File: config.mk
export PLATFORM = ihp-sg13g2
export DESIGN_NAME = tcdm_port_arbiter_flat
export DESIGN_NICKNAME = d
export VERILOG_FILES = /design/src/rtl/tcdm_port_arbiter_if.sv /design/src/rtl/tcdm_port_arbiter.sv /design/src/flat_wrapper.sv
export SDC_FILE = /design/constraint.sdc
export NUM_CORES = 1
export LEC_CHECK = 0
export ABC_AREA = 0
export BUFFER_PORTS_ARGS = -buffer_cell sg13g2_buf_4
export CAP_MARGIN = 10
export CORE_ASPECT_RATIO = 0.8
export CORE_MARGIN = 35
export CORE_UTILIZATION = 34
export DETAILED_ROUTE_END_ITERATION = 7
export PLACE_DENSITY_LB_ADDON = 0.25
export SETUP_SLACK_MARGIN = 0.3
export SYNTH_ARGS = -nofsm -noshare
export SYNTH_HDL_FRONTEND = slang
export SYNTH_SLANG_ARGS = --single-unit
File: constraint.sdc
create_clock -name clk -period 1.3 [get_ports clk]
set_input_delay 0.195 -clock clk [delete_from_list [all_inputs] [get_ports clk]]
set_output_delay 0.195 -clock clk [all_outputs]
set_load 0.01 [all_outputs]
File: src/rtl/tcdm_port_arbiter_if.sv
// tcdm_port_arbiter_if
//   Bundles the requester-side and TCDM-master-side signals of the
//   arbiter. The "slave" modport is the arbiter's view, the "master"
//   modport is the view of whatever drives requests and the memory side.
//   Requester signals: req_i, add_i, wen_i, be_i, data_i, gnt_o,
//                      r_valid_o, r_data_o (flat vectors, slice k = requester k)
//   TCDM master side:  tcdm_req_o, tcdm_add_o, tcdm_wen_o, tcdm_be_o,
//                      tcdm_data_o, tcdm_gnt_i, tcdm_r_valid_i, tcdm_r_data_i
//   Status:            err_o (sticky orphan-response flag)
interface tcdm_port_arbiter_if #(
  parameter int NUM_REQ    = 2,
  parameter int ADDR_WIDTH = 32,
  parameter int DATA_WIDTH = 32
);
  localparam int BE_WIDTH = DATA_WIDTH / 8;

  logic [NUM_REQ-1:0]            req_i;
  logic [NUM_REQ*ADDR_WIDTH-1:0] add_i;
  logic [NUM_REQ-1:0]            wen_i;
  logic [NUM_REQ*BE_WIDTH-1:0]   be_i;
  logic [NUM_REQ*DATA_WIDTH-1:0] data_i;
  logic [NUM_REQ-1:0]            gnt_o;
  logic [NUM_REQ-1:0]            r_valid_o;
  logic [DATA_WIDTH-1:0]         r_data_o;

  logic                          tcdm_req_o;
  logic [ADDR_WIDTH-1:0]         tcdm_add_o;
  logic                          tcdm_wen_o;
  logic [BE_WIDTH-1:0]           tcdm_be_o;
  logic [DATA_WIDTH-1:0]         tcdm_data_o;
  logic                          tcdm_gnt_i;
  logic                          tcdm_r_valid_i;
  logic [DATA_WIDTH-1:0]         tcdm_r_data_i;

  logic                          err_o;

  modport slave (
    input  req_i, add_i, wen_i, be_i, data_i,
    input  tcdm_gnt_i, tcdm_r_valid_i, tcdm_r_data_i,
    output gnt_o, r_valid_o, r_data_o,
    output tcdm_req_o, tcdm_add_o, tcdm_wen_o, tcdm_be_o, tcdm_data_o,
    output err_o
  );

  modport master (
    output req_i, add_i, wen_i, be_i, data_i,
    output tcdm_gnt_i, tcdm_r_valid_i, tcdm_r_data_i,
    input  gnt_o, r_valid_o, r_data_o,
    input  tcdm_req_o, tcdm_add_o, tcdm_wen_o, tcdm_be_o, tcdm_data_o,
    input  err_o
  );
endinterface

File: src/rtl/tcdm_port_arbiter.sv
// tcdm_port_arbiter
//   Round-robin arbiter folding NUM_REQ requesters onto one TCDM master
//   port. Grants are combinational (no added request latency). Once a
//   request is presented but not granted, the selection is frozen until
//   the handshake. Up to MAX_OUTSTANDING granted transactions are tracked
//   in an ID FIFO so that responses are routed back in order, zero latency.
//   Ports:
//     clk  - rising-edge clock
//     rst  - synchronous active-high reset
//     bus  - tcdm_port_arbiter_if.slave (requester + TCDM master signals)
module tcdm_port_arbiter #(
  parameter int NUM_REQ         = 2,
  parameter int ADDR_WIDTH      = 32,
  parameter int DATA_WIDTH      = 32,
  parameter int MAX_OUTSTANDING = 2
) (
  input  logic                 clk,
  input  logic                 rst,
  tcdm_port_arbiter_if.slave   bus
);
  localparam int BE_WIDTH = DATA_WIDTH / 8;
  localparam int IDW      = (NUM_REQ > 1) ? $clog2(NUM_REQ) : 1;
  localparam int PW       = (MAX_OUTSTANDING > 1) ? $clog2(MAX_OUTSTANDING) : 1;
  localparam int CW       = $clog2(MAX_OUTSTANDING + 1);

  typedef enum logic {ARB, HOLD} state_e;

  state_e           state_q, state_d;
  logic [IDW-1:0]   rr_ptr_q, sel_q, arb_sel, sel, cand;
  logic             any_req, found, issue_ok, req_out, hs, push, pop;
  logic [CW-1:0]    cnt_q;
  logic [PW-1:0]    wr_ptr_q, rd_ptr_q;
  logic [IDW-1:0]   id_fifo_q [MAX_OUTSTANDING];
  logic [IDW-1:0]   head;
  logic             err_q;
  int               idx;

  logic [NUM_REQ-1:0]    gnt, r_valid;
  logic [ADDR_WIDTH-1:0] m_add;
  logic                  m_wen;
  logic [BE_WIDTH-1:0]   m_be;
  logic [DATA_WIDTH-1:0] m_data;

  function automatic logic [PW-1:0] ptr_inc(input logic [PW-1:0] p);
    return (p == PW'(MAX_OUTSTANDING - 1)) ? '0 : p + PW'(1);
  endfunction

  // Circular search starting one past the last granted requester.
  always_comb begin
    arb_sel = '0;
    found   = 1'b0;
    cand    = '0;
    idx     = 0;
    any_req = |bus.req_i;
    for (int i = 1; i <= NUM_REQ; i++) begin
      idx = int'(rr_ptr_q) + i;
      if (idx >= NUM_REQ) idx = idx - NUM_REQ;
      cand = IDW'(idx);
      if (!found && bus.req_i[cand]) begin
        arb_sel = cand;
        found   = 1'b1;
      end
    end
  end

  // A full tracker may still issue when a response frees a slot this cycle.
  assign issue_ok = (cnt_q < CW'(MAX_OUTSTANDING)) ||
                    ((cnt_q == CW'(MAX_OUTSTANDING)) && bus.tcdm_r_valid_i);

  // FSM: state register
  always_ff @(posedge clk) begin
    if (rst) state_q <= ARB;
    else     state_q <= state_d;
  end

  // FSM: next state
  always_comb begin
    state_d = state_q;
    case (state_q)
      ARB:  if (req_out && !bus.tcdm_gnt_i) state_d = HOLD;
      HOLD: if (hs)                         state_d = ARB;
      default: state_d = ARB;
    endcase
  end

  // FSM: outputs. In HOLD the presented request is frozen; it only drops
  // while issue is blocked.
  always_comb begin
    sel     = arb_sel;
    req_out = 1'b0;
    case (state_q)
      ARB: begin
        sel     = arb_sel;
        req_out = any_req && issue_ok;
      end
      HOLD: begin
        sel     = sel_q;
        req_out = issue_ok;
      end
      default: ;
    endcase
    if (rst) req_out = 1'b0;
  end

  assign hs = req_out && bus.tcdm_gnt_i;

  // sel_q tracks the free selection while in ARB, so entering HOLD
  // freezes exactly what was presented.
  always_ff @(posedge clk) begin
    if (rst) begin
      rr_ptr_q <= IDW'(NUM_REQ - 1);
      sel_q    <= '0;
    end else begin
      if (state_q == ARB) sel_q    <= arb_sel;
      if (hs)             rr_ptr_q <= sel;
    end
  end

  // Request mux and grant decode; master outputs are zero when idle.
  always_comb begin
    m_add  = '0;
    m_wen  = 1'b0;
    m_be   = '0;
    m_data = '0;
    gnt    = '0;
    for (int k = 0; k < NUM_REQ; k++) begin
      if (req_out && (sel == IDW'(k))) begin
        m_add  = bus.add_i[k*ADDR_WIDTH +: ADDR_WIDTH];
        m_wen  = bus.wen_i[k];
        m_be   = bus.be_i[k*BE_WIDTH +: BE_WIDTH];
        m_data = bus.data_i[k*DATA_WIDTH +: DATA_WIDTH];
        gnt[k] = bus.tcdm_gnt_i;
      end
    end
  end

  // Response ID tracking. Responses with nothing outstanding are dropped
  // and flagged instead of popping.
  assign push = hs;
  assign pop  = bus.tcdm_r_valid_i && (cnt_q != '0) && !rst;
  assign head = id_fifo_q[rd_ptr_q];

  always_comb begin
    r_valid = '0;
    for (int k = 0; k < NUM_REQ; k++)
      r_valid[k] = pop && (head == IDW'(k));
  end

  always_ff @(posedge clk) begin
    if (rst) begin
      wr_ptr_q <= '0;
      rd_ptr_q <= '0;
      cnt_q    <= '0;
      err_q    <= 1'b0;
    end else begin
      if (push) wr_ptr_q <= ptr_inc(wr_ptr_q);
      if (pop)  rd_ptr_q <= ptr_inc(rd_ptr_q);
      case ({push, pop})
        2'b10:   cnt_q <= cnt_q + CW'(1);
        2'b01:   cnt_q <= cnt_q - CW'(1);
        default: cnt_q <= cnt_q;
      endcase
      if (bus.tcdm_r_valid_i && (cnt_q == '0)) err_q <= 1'b1;
    end
  end

  // Storage needs no reset; only the pointers define validity.
  always_ff @(posedge clk) begin
    if (push) id_fifo_q[wr_ptr_q] <= sel;
  end

  assign bus.gnt_o       = gnt;
  assign bus.r_valid_o   = r_valid;
  assign bus.r_data_o    = bus.tcdm_r_data_i;
  assign bus.tcdm_req_o  = req_out;
  assign bus.tcdm_add_o  = m_add;
  assign bus.tcdm_wen_o  = m_wen;
  assign bus.tcdm_be_o   = m_be;
  assign bus.tcdm_data_o = m_data;
  assign bus.err_o       = err_q;
endmodule

File: src/flat_wrapper.sv
// flat-port wrapper written by rule: the top's interface ports become plain ports
module tcdm_port_arbiter_flat 
#(
  parameter int NUM_REQ         = 2,
  parameter int ADDR_WIDTH      = 32,
  parameter int DATA_WIDTH      = 32,
  parameter int MAX_OUTSTANDING = 2
)
  (clk, rst, bus_req_i, bus_add_i, bus_wen_i, bus_be_i, bus_data_i, bus_tcdm_gnt_i, bus_tcdm_r_valid_i, bus_tcdm_r_data_i, bus_gnt_o, bus_r_valid_o, bus_r_data_o, bus_tcdm_req_o, bus_tcdm_add_o, bus_tcdm_wen_o, bus_tcdm_be_o, bus_tcdm_data_o, bus_err_o);
  tcdm_port_arbiter_if #(.NUM_REQ(NUM_REQ), .ADDR_WIDTH(ADDR_WIDTH), .DATA_WIDTH(DATA_WIDTH)) bus_i ();
  input  logic clk;
  input  logic rst;
  input wire logic [$bits(bus_i.req_i)-1:0] bus_req_i;
  input wire logic [$bits(bus_i.add_i)-1:0] bus_add_i;
  input wire logic [$bits(bus_i.wen_i)-1:0] bus_wen_i;
  input wire logic [$bits(bus_i.be_i)-1:0] bus_be_i;
  input wire logic [$bits(bus_i.data_i)-1:0] bus_data_i;
  input wire logic [$bits(bus_i.tcdm_gnt_i)-1:0] bus_tcdm_gnt_i;
  input wire logic [$bits(bus_i.tcdm_r_valid_i)-1:0] bus_tcdm_r_valid_i;
  input wire logic [$bits(bus_i.tcdm_r_data_i)-1:0] bus_tcdm_r_data_i;
  output wire logic [$bits(bus_i.gnt_o)-1:0] bus_gnt_o;
  output wire logic [$bits(bus_i.r_valid_o)-1:0] bus_r_valid_o;
  output wire logic [$bits(bus_i.r_data_o)-1:0] bus_r_data_o;
  output wire logic [$bits(bus_i.tcdm_req_o)-1:0] bus_tcdm_req_o;
  output wire logic [$bits(bus_i.tcdm_add_o)-1:0] bus_tcdm_add_o;
  output wire logic [$bits(bus_i.tcdm_wen_o)-1:0] bus_tcdm_wen_o;
  output wire logic [$bits(bus_i.tcdm_be_o)-1:0] bus_tcdm_be_o;
  output wire logic [$bits(bus_i.tcdm_data_o)-1:0] bus_tcdm_data_o;
  output wire logic [$bits(bus_i.err_o)-1:0] bus_err_o;
  assign bus_i.req_i = bus_req_i;
  assign bus_i.add_i = bus_add_i;
  assign bus_i.wen_i = bus_wen_i;
  assign bus_i.be_i = bus_be_i;
  assign bus_i.data_i = bus_data_i;
  assign bus_i.tcdm_gnt_i = bus_tcdm_gnt_i;
  assign bus_i.tcdm_r_valid_i = bus_tcdm_r_valid_i;
  assign bus_i.tcdm_r_data_i = bus_tcdm_r_data_i;
  assign bus_gnt_o = bus_i.gnt_o;
  assign bus_r_valid_o = bus_i.r_valid_o;
  assign bus_r_data_o = bus_i.r_data_o;
  assign bus_tcdm_req_o = bus_i.tcdm_req_o;
  assign bus_tcdm_add_o = bus_i.tcdm_add_o;
  assign bus_tcdm_wen_o = bus_i.tcdm_wen_o;
  assign bus_tcdm_be_o = bus_i.tcdm_be_o;
  assign bus_tcdm_data_o = bus_i.tcdm_data_o;
  assign bus_err_o = bus_i.err_o;
  tcdm_port_arbiter #(.NUM_REQ(NUM_REQ), .ADDR_WIDTH(ADDR_WIDTH), .DATA_WIDTH(DATA_WIDTH), .MAX_OUTSTANDING(MAX_OUTSTANDING)) u_core (.clk(clk), .rst(rst), .bus(bus_i));
endmodule
==> results.toml, run 1 <==
[synthesis]
post_synth_num_cell_types = 25
synth_cells = 323
ffs_latches_synth = 11
average_cell_area_after_synthesis_um2 = 9.578
syn_area_um2 = 3094
synth_warnings = 1
yosys_most_used_dff = "sg13g2_dfrbpq_1"
seq_area_frac_synth_pct = 17.42

[status]
error_line = "[ERROR DPL-0033] detailed placement checks failed during check placement."
run_status = "stopped before the end"
stop_stage = "global routing (5_1_grt)"

[floorplanning]
die_w_um = 176.6
initial_utilization_pct = 36.57
dieHeight_um = 155.3
row_count = 21
io_pins = 283

[placed_design]
globalplace.congestion = 0.6421
buffer_ports.inserted = 218
dpl.cell_count = 537
place.detailed.hpwl_mm = 17.11

[sta]
worst_endpoint = "bus_tcdm_data_o[18]"
worstEpCategory = "output port"

[global_route]
maximum_number_of_pins_on_one_net_before_global_route_repair = 9
grt_antenna_before_repair = 0

[clock_tree]
htreeDepth = 1
ctsRootBufferMaster = "sg13g2_buf_4"
clkSinkCount = 11
cts-buffers-inserted = 3
clock_tree.buffer_depth = 2
==> timing repair <==
action | CTS
gates resized for setup | 176
pin swaps | 36
hold buffers | 0
setup buffers | 13
endpoints found under the setup margin | 77
==> through the flow <==
| step | hold slack [ps] | cell area [um2] | worst slack, ps | util, % |
|---|---|---|---|---|
| floorplan | 278.2 | 3248 | 300.9 | - |
| global placement | 273.5 | 6396 | 44.76 | 75.61 |
| detailed placement | 293.1 | 6396 | -9.561 | 75.61 |
| CTS | 162.9 | 7619 | 6.241 | 90.07 |
==> synth_stat cells, drive strengths merged (2+ instances only) <==
library cell    n  area [um2]
dfrbpq         11       538.9
buf            57       462.7
o21ai           2       18.14
and2            3       27.22
nand3           2       18.14
and3            2       25.40
a21oi          74       671.3
nand2         142        1031
nand2b          2       18.14
nor3            2       18.14
nor2b           3       27.22
inv             4       27.22
xnor2           2       29.03
nor2            8       58.06
mux2            3       54.43
==> cell families after synthesis <==
kind of cell    Yosys count  synth area share [%]
mux                       3                 1.760
xor+xnor                  2                0.9384
simple gates            168                 41.11
other cells               1                0.2346
compound gates           77                 22.70
buf+inv                  61                 15.84
flops                    11                 17.42
==> inputs of run 2 (changes only) <==
Settings changed: CORE_ASPECT_RATIO 0.8 to not set, CORE_UTILIZATION 34 to 30, PLACE_DENSITY_LB_ADDON 0.25 to 0.15, SETUP_SLACK_MARGIN 0.3 to not set.
==> results.toml, run 2 <==
[status]
run_status = "complete, but fails checks"
failing_checks = "negative setup slack"

[floorplanning]
row_count = 26
initial_utilization_pct = 31.08
tapcell.inserted = 0
core_um2 = 9954
dieHeight_um = 171.5
io_pins = 283
total_die_area_um2 = 29430
die_w_um = 171.5

[detailed_routing]
wl_metal4_um = 634
remaining_drc_errors = 0
route.final.wire_length_mm = 20.18
drt_pass1_iterations = 6
detail_route.wirelength.metal2_mm = 10.43
routed-via-count = 2866
via_per_inst = 5.192
routed-wl-metal3_mm = 9.112
routedWlPerCell_um = 36.55
drtAntennaViolNets = 0
top_layer_used = "Metal4"
dr.first_iter.drc_count = 179

[placed_design]
globalplace.congestion = 0.6413
dpl.cell_count = 535
buffer_ports.inserted = 218
post-place-ws_ps = -87.09
place.detailed.hpwl_mm = 16.95
placement.cell_area_um2 = 6358

[synthesis]
synthTopCellsByCount = "sg13g2_nand2_1 (142), sg13g2_a21oi_1 (74), sg13g2_buf_1 (41), sg13g2_buf_2 (14), sg13g2_dfrbpq_1 (11)"
seq_area_frac_synth_pct = 17.42
synth_area_leader_cell = "sg13g2_nand2_1"
ffs_latches_synth = 11
average_cell_area_after_synthesis_um2 = 9.578
post_synth_num_cell_types = 25
synth.area.top_cells = "sg13g2_nand2_1 (33%), sg13g2_a21oi_1 (22%), sg13g2_dfrbpq_1 (17%)"
yosysMostFrequentCell = "sg13g2_nand2_1"
yosys_most_used_dff = "sg13g2_dfrbpq_1"
synthDominantCellAreaShare_pct = 33.31
synth_warnings = 1
synth_cells = 323
syn_area_um2 = 3094

[clock_tree]
holdBufCountCts = 0
clkSinkCount = 11
clock_tree.buffer_depth = 2
ctsRootBufferMaster = "sg13g2_buf_4"
clk_transition_reported_paths_ps = 40
clk-insertion-delay-late_ps = 170
htreeDepth = 1
cts-buffers-inserted = 3
tritoncts_clock_tree = "done"

[worst_hold_path]
class_of_the_worst_hold_path = "input port to flop"
whs_path_depth = 2
hold_path_startpoint = "rst"
min_to = "u_core.rd_ptr_q"

[worst_setup_path]
timing.reg2reg.worst_path_depth = 8
startpoint_type = "flop"
critical_path.max_fanout = 6
worst-endpoint-arrival_ps = 1160
worst_setup_path_end_kind = "primary output"
r2r-end = "u_core.id_fifo_q[0]"
crit_required_ps = 1110
criticalPathCategory = "flop to primary output"
r2r_start = "u_core.state_q"
reg2reg_setup_slack_ps = 120

[layout]
fin_nets = 729
layout.cells.most_common_list = "sg13g2_buf_4 (190), sg13g2_nand2_1 (122), sg13g2_a21oi_2 (68)"
area.growth.synth_to_final_pct = 152.0
antenna_cells = 0
total_area_of_multi_input_combinational_cells_um2 = 2511
layout.filler_cells = 404
instances_no_fill = 552
most_common_cell_after_layout_fill_and_taps_aside = "sg13g2_buf_4"
layout-drive-gt1-share_pct = 64.31
layout_top_registers = "u_core.cnt_q (2), u_core.id_fifo_q (2)"
final_design_area_no_fill_um2 = 7795
register_area_um2 = 540.7

[power]
power_per_cell_area_nw_per_um2 = 253.4
peakVddDrop_uv = 3011
fin_total_pwr_uw = 1975
cellLeakagePower_uw = 0.2499

[global_route]
grt_pass1_wl_mm = 25.91
grt_antenna_before_repair = 0
first_global_vias = 2958
globalRouteTotalUtil_pct = 8.462
global_route.overflow_total = 0
maximum_number_of_pins_on_one_net_before_global_route_repair = 9

[sta]
period_share_pct = 104.1
fmax_mhz = 739.1
final.setup.tns_ps = -1406
clock-skew-final_ps = 0.7695
worst-slew-pin-transition_ps = 172.5
relative_max_transition_margin_pct = 93.12
grt_setup_unrepaired = "yes"
slew_violations = 0
setup_viol_count_final = 66
fanout_violations = 0
final_hold_viol_count = 0
final_ws_setup_ps = -53.07
layout_min_cycle_time_ps = 1353

[flow_run]
max-cap-violations = 0
run 2: kinds of logic (layout without fill, tap and decap cells):
logic type,after synthesis,after routing,share of synthesized area [%]
compound gates,77,77,22.70
xor+xnor,2,2,0.9384
buf+inv,61,280,15.84
flops,11,11,17.42
mux,3,3,1.760
other cells,1,11,0.2346
simple gates,168,168,41.11
run 2: worst max-delay path: stages, from the launching register on:
cell	delay (ps)
sg13g2_dfrbpq_2	210
sg13g2_or3_2	100
sg13g2_and3_1	140
sg13g2_nand2_2	120
sg13g2_buf_8	130
sg13g2_buf_4	100
sg13g2_a21oi_2	90
sg13g2_buf_8	90
run 2: power by group:
part	total (uW)	switching, uW	internal (uW)
Combinational	1300	511	784
Clock	163	75.3	87.2
Sequential	517	13.7	504
run 2: worst max path at each step:
stage | from | endpoint | slack, ps | depth (start not counted)
global route | u_core.state_q | bus_tcdm_data_o[6] | -100 | 7
finish | u_core.state_q | bus_tcdm_data_o[6] | -50 | 7
detailed placement | bus_req_i[1] | bus_tcdm_data_o[17] | -90 | 9
global placement | bus_req_i[1] | bus_tcdm_add_o[0] | 70 | 8
floorplan | bus_req_i[0] | bus_tcdm_data_o[21] | 260 | 7
CTS | u_core.state_q | bus_tcdm_add_o[17] | -10 | 7
run 2: final cells by class:
| type | instances | area share, % |
|---|---|---|
| repair buffers | 272 | 58.75 |
| multi-input cells | 250 | 32.22 |
| flip-flops and latches | 11 | 6.937 |
| tie cells | 11 | 1.024 |
| clock buffers | 3 | 0.5587 |
| inverters | 4 | 0.4423 |
| clock inverters | 1 | 0.06983 |
run 2: routing by layer:
layer,vias to the layer above,GRT usage (%)
Metal5,-,0
Metal4,0,0.2741
Metal3,80,14.01
Metal2,1316,20.23
Metal1,1470,-
run 2: what timing repair did:
item / in CTS / in global routing
setup buffers: 11 / 4
setup endpoints to repair: 66 / 71
endpoints found under the hold margin: 0 / 0
pin swaps: 31 / 5
resized for setup: 104 / 80
run 2: stage by stage:
| step | hold WS (ps) | util, % |
|---|---|---|
| floorplan | 278.2 | - |
| global placement | 273.5 | 63.80 |
| detailed placement | 278.5 | 63.87 |
| CTS | 158.3 | 71.80 |
| global route | 149.1 | 78.31 |
| finish | 162.9 | 78.31 |
Power figures use the tool's default switching activity.
==> inputs of run 3 (changes only) <==
Settings changed: CORE_UTILIZATION 30 to 34.
==> results.toml, run 3 (synthesis gave the netlist of run 2 again) <==
[worst_setup_path]
startpoint = "u_core.state_q"
worst-endpoint-arrival_ps = 1200
r2r-end = "u_core.id_fifo_q[0]"
reg2reg_setup_slack_ps = -50
worst_setup_path_end_kind = "primary output"
startpoint_type = "flop"
criticalPathCategory = "flop to primary output"
timing.reg2reg.worst_path_depth = 9
crit_required_ps = 1110
critical_path.max_fanout = 8
worstSetupEndpoint = "bus_tcdm_data_o[12]"
r2r_start = "u_core.state_q"

[status]
run_status = "complete, but fails checks"
failing_checks = "negative setup slack"

[power]
power_per_cell_area_nw_per_um2 = 261.1
peakVddDrop_uv = 4181
cellLeakagePower_uw = 0.1797

[floorplanning]
initial_utilization_pct = 35.88
tapcell.inserted = 0
dieHeight_um = 165.4
total_die_area_um2 = 27350
row_count = 24
die_w_um = 165.4
core_um2 = 8622
io_pins = 283

[clock_tree]
htreeDepth = 1
ctsRootBufferMaster = "sg13g2_buf_4"
clk_transition_reported_paths_ps = 50
holdBufCountCts = 0
clk-insertion-delay-late_ps = 170
cts-buffers-inserted = 3
clock_tree.buffer_depth = 2
clkSinkCount = 11
tritoncts_clock_tree = "done"

[global_route]
globalRouteTotalUtil_pct = 9.919
grt_antenna_before_repair = 0
maximum_number_of_pins_on_one_net_before_global_route_repair = 9
first_global_vias = 3071
global_route.overflow_total = 0
grt_pass1_wl_mm = 28.02

[detailed_routing]
drt_pass1_iterations = 4
via_per_inst = 6.121
dr.first_iter.drc_count = 337
routed-via-count = 3391
remaining_drc_errors = 0
drtAntennaViolNets = 0
routedWlPerCell_um = 42.87
route.final.wire_length_mm = 23.75

[sta]
grt_setup_unrepaired = "yes"
final.setup.tns_ps = -3251
clock-skew-final_ps = 2.887
worst-slew-pin-transition_ps = 197.8
slew_violations = 0
setup_viol_count_final = 70
final_ws_setup_ps = -97.04
final_hold_viol_count = 0
relative_max_transition_margin_pct = 92.11
layout_min_cycle_time_ps = 1397
fanout_violations = 0
period_share_pct = 107.5
fmax_mhz = 715.8

[placed_design]
post-place-ws_ps = 1.201
globalplace.congestion = 0.6452
place.detailed.hpwl_mm = 16.95
placement.cell_area_um2 = 6378
dpl.cell_count = 536
buffer_ports.inserted = 218

[layout]
instances_no_fill = 554
layout_top_registers = "u_core.cnt_q (2), u_core.id_fifo_q (2)"
final_design_area_no_fill_um2 = 7953
antenna_cells = 0
layout-drive-gt1-share_pct = 63.18
layout.cells.most_common_list = "sg13g2_buf_4 (172), sg13g2_nand2_1 (132), sg13g2_buf_8 (75)"
layout.filler_cells = 206
most_common_cell_after_layout_fill_and_taps_aside = "sg13g2_buf_4"
area.growth.synth_to_final_pct = 157.1
final_core_util_pct = 92.23
fin_nets = 731

[worst_hold_path]
class_of_the_worst_hold_path = "input port to flop"

[flow_run]
max-cap-violations = 0
run 3: cell count changes in the layout (fill, tap and decap cells not counted), sizes merged:
cell	change
buf	+2
run 3: how the worst min path moves through the flow:
stage,from,endpoint,cells after the start
after floorplan,u_core.wr_ptr_q,u_core.wr_ptr_q,2
after global routing,rst,u_core.rd_ptr_q,2
after detailed placement,u_core.bus.err_o,u_core.bus.err_o,2
after global placement,u_core.bus.err_o,u_core.bus.err_o,2
final,rst,flop,2
after CTS,rst,flop,2
run 3: stage by stage:
stage	total power (uW)	hold WS (ps)
after floorplan	874.1	278.2
after global placement	1443	274.6
after detailed placement	1461	288.9
after CTS	1873	175.5
after global routing	2147	172.8
final	2076	175.4
run 3: final cells by class:
type	instances	area [um2]	share of cell area [%]
Tie cell	11	79.83	1.004
Timing Repair Buffer	274	4759	59.84
Multi-Input combinational cell	250	2488	31.28
Inverter	4	34.47	0.4335
Clock inverter	1	5.443	0.06845
Sequential cell	11	542.5	6.822
Clock buffer	3	43.55	0.5476
run 3: what timing repair did:
item	CTS	global route
setup buffers	7	7
resized for setup	142	51
setup endpoints to repair	71	71
pin swaps	5	3
run 3: critical path, cell delays in order, from the launching register on:
cell and delay, ps:
sg13g2_dfrbpq_2 220, sg13g2_and2_1 120, sg13g2_a21o_2 140, sg13g2_buf_8 100, sg13g2_buf_4 120, sg13g2_nand2_1 110
sg13g2_a21oi_2 130, sg13g2_buf_8 100
run 3: routing by layer:
layer | global-route usage [%] | share of wire, % | wire, um
Metal2 | 24.18 | 49 | 11590
Metal3 | 15.74 | 43 | 10270
Metal4 | 0.7286 | 8.0 | 1892
Metal5 | 0 | 0 | 0
run 3: power by group:
| group | total, uW | internal (uW) | switching (uW) |
|---|---|---|---|
| registers | 522 | 504 | 17.6 |
| clock network | 165 | 87.3 | 77.7 |
| logic | 1390 | 821 | 568 |
==> inputs of run 4 (changes only) <==
Settings changed: CORE_MARGIN 35 to 18.
==> results.toml, run 4 (synthesis gave the netlist of run 2 again) <==
[flow_run]
max-cap-violations = 0

[detailed_routing]
wl_metal4_um = 636
detail_route.wirelength.metal2_mm = 9.010
routed-wl-metal3_mm = 7.191
route.final.wire_length_mm = 16.84
drtAntennaViolNets = 0
dr.first_iter.drc_count = 273
routedWlPerCell_um = 30.56
routed-via-count = 2926
remaining_drc_errors = 0
drt_pass1_iterations = 4
via_per_inst = 5.310

[layout]
layout-drive-gt1-share_pct = 60.44
final_core_util_pct = 84.49
fin_nets = 728
layout_top_registers = "u_core.cnt_q (2), u_core.id_fifo_q (2)"
most_common_cell_after_layout_fill_and_taps_aside = "sg13g2_buf_4"
antenna_cells = 0
total_area_of_multi_input_combinational_cells_um2 = 2439
layout.filler_cells = 334
area.growth.synth_to_final_pct = 135.5
layout.cells.most_common_list = "sg13g2_buf_4 (206), sg13g2_nand2_1 (135), sg13g2_a21oi_2 (63)"
register_area_um2 = 540.7

[global_route]
globalRouteTotalUtil_pct = 11.18
first_global_vias = 2744
use_metal2_pct = 28.11
maximum_number_of_pins_on_one_net_before_global_route_repair = 9
metal4_usage_pct = 0.08203
global_route.overflow_total = 0
grt_most_used_layer = "Metal2"
gr-usage-metal3_pct = 17.82
grt_antenna_before_repair = 0
grt_pass1_wl_mm = 20.94

[placed_design]
post-place-ws_ps = -47.17
place.detailed.hpwl_mm = 13.31
buffer_ports.inserted = 218
globalplace.congestion = 0.6550

[floorplanning]
total_die_area_um2 = 17260
core_um2 = 8622
dieHeight_um = 131.4
row_count = 24
die_w_um = 131.4
tapcell.inserted = 0
io_pins = 283
initial_utilization_pct = 35.88

[power]
cell_internal_pwr_uw = 1264
power.share.sequential_pct = 28.5
netSwitchingPower_uw = 555.4
fin_total_pwr_uw = 1819
comb_power_share_pct = 62.9
power_per_cell_area_nw_per_um2 = 249.7
p_clk_share_pct = 8.5
power_switching_share_pct = 30.53
peakVddDrop_uv = 3232
cellLeakagePower_uw = 0.1822

[worst_setup_path]
criticalPathCategory = "flop to primary output"
timing.reg2reg.worst_path_depth = 7
critical_path.max_fanout = 8
r2r_start = "u_core.state_q"
reg2reg_setup_slack_ps = 190
r2r-end = "u_core.id_fifo_q[0]"
worst_path_dominant_cell_family = "buffers and inverters"
cp.buffers_inverters = 3
startpoint_type = "flop"
crit_path_max_incr_delay_ps = 200
critical_path.cell_chain = "nor2b_2, a21o_2, buf_8, buf_1, nand2_1, a21oi_1, buf_4"
worst_setup_path_end_kind = "primary output"
startpoint = "u_core.state_q"
cp_slowest_cell = "sg13g2_dfrbpq_2"
crit_required_ps = 1110
worst-endpoint-arrival_ps = 1140

[status]
failing_checks = "negative setup slack"
run_status = "complete, but fails checks"

[sta]
period_share_pct = 102.5
slew_violations = 0
final.setup.tns_ps = -114.8
final_hold_viol_count = 0
fanout_violations = 0
clock-skew-final_ps = 2.682
fmax_mhz = 750.6
final_ws_setup_ps = -32.24
layout_min_cycle_time_ps = 1332
worst-slew-pin-transition_ps = 175.7
setup_viol_count_final = 10
grt_setup_unrepaired = "yes"
relative_max_transition_margin_pct = 92.99
hold_slack_ps = 181.4

[clock_tree]
ctsRootBufferMaster = "sg13g2_buf_4"
tritoncts_clock_tree = "done"
clkSinkCount = 11
cts-buffers-inserted = 3
clock_tree.buffer_depth = 2
htreeDepth = 1
clk-insertion-delay-late_ps = 170
clk_transition_reported_paths_ps = 40

[worst_hold_path]
whs_path_depth = 2
hold_path_startpoint = "rst"
min_to = "u_core.cnt_q[1]"
class_of_the_worst_hold_path = "input port to flop"
## run 4: per-stage QoR
step           std cells  cell area, um2
3_3_place_gp         537            6283
6_report             551            7285
4_1_cts              543            6494
3_5_place_dp         537            6283
5_1_grt              551            7285
2_1_floorplan        333            3166
## run 4: power groups by stage
stage	Sequential [uW]	Combinational, uW	Clock, uW
after floorplan	519	355	0
after global placement	521	873	0
after detailed placement	523	890	0
after CTS	519	931	161
after global routing	521	1210	177
final	519	1150	155
## run 4: repair_timing
| action | in CTS | in global routing |
|---|---|---|
| hold buffers | 0 | 0 |
| cloned | 0 | 0 |
| pin swaps | 2 | 6 |
| setup buffers | 2 | 8 |
| resized for setup | 35 | 114 |
| setup endpoints to repair | 69 | 68 |
## run 4: cell type report
cell class	count	share of cell area (%)
inverter	4	0.3736
clock buffer	3	0.5978
timing repair buffer	271	56.96
sequential	11	7.422
clock inverter	1	0.07472
multi-input combinational	250	33.47
tie	11	1.096
## run 4: per-layer routing
| layer | vias up | part of all wire, % |
|---|---|---|
| Metal5 | - | 0 |
| Metal3 | 74 | 43 |
| Metal4 | 0 | 3.8 |
| Metal1 | 1464 | - |
| Metal2 | 1388 | 54 |
## run 4: worst max path at each step
stage | endpoint | slack (ps) | cells past startpoint
3_5_place_dp | bus_tcdm_data_o[17] | -50 | 8
4_1_cts | bus_tcdm_add_o[26] | -10 | 7
6_report | bus_tcdm_data_o[28] | -30 | 7
5_1_grt | bus_tcdm_data_o[28] | -110 | 7
3_3_place_gp | bus_tcdm_data_o[10] | 5 | 8
2_1_floorplan | bus_tcdm_data_o[21] | 260 | 7
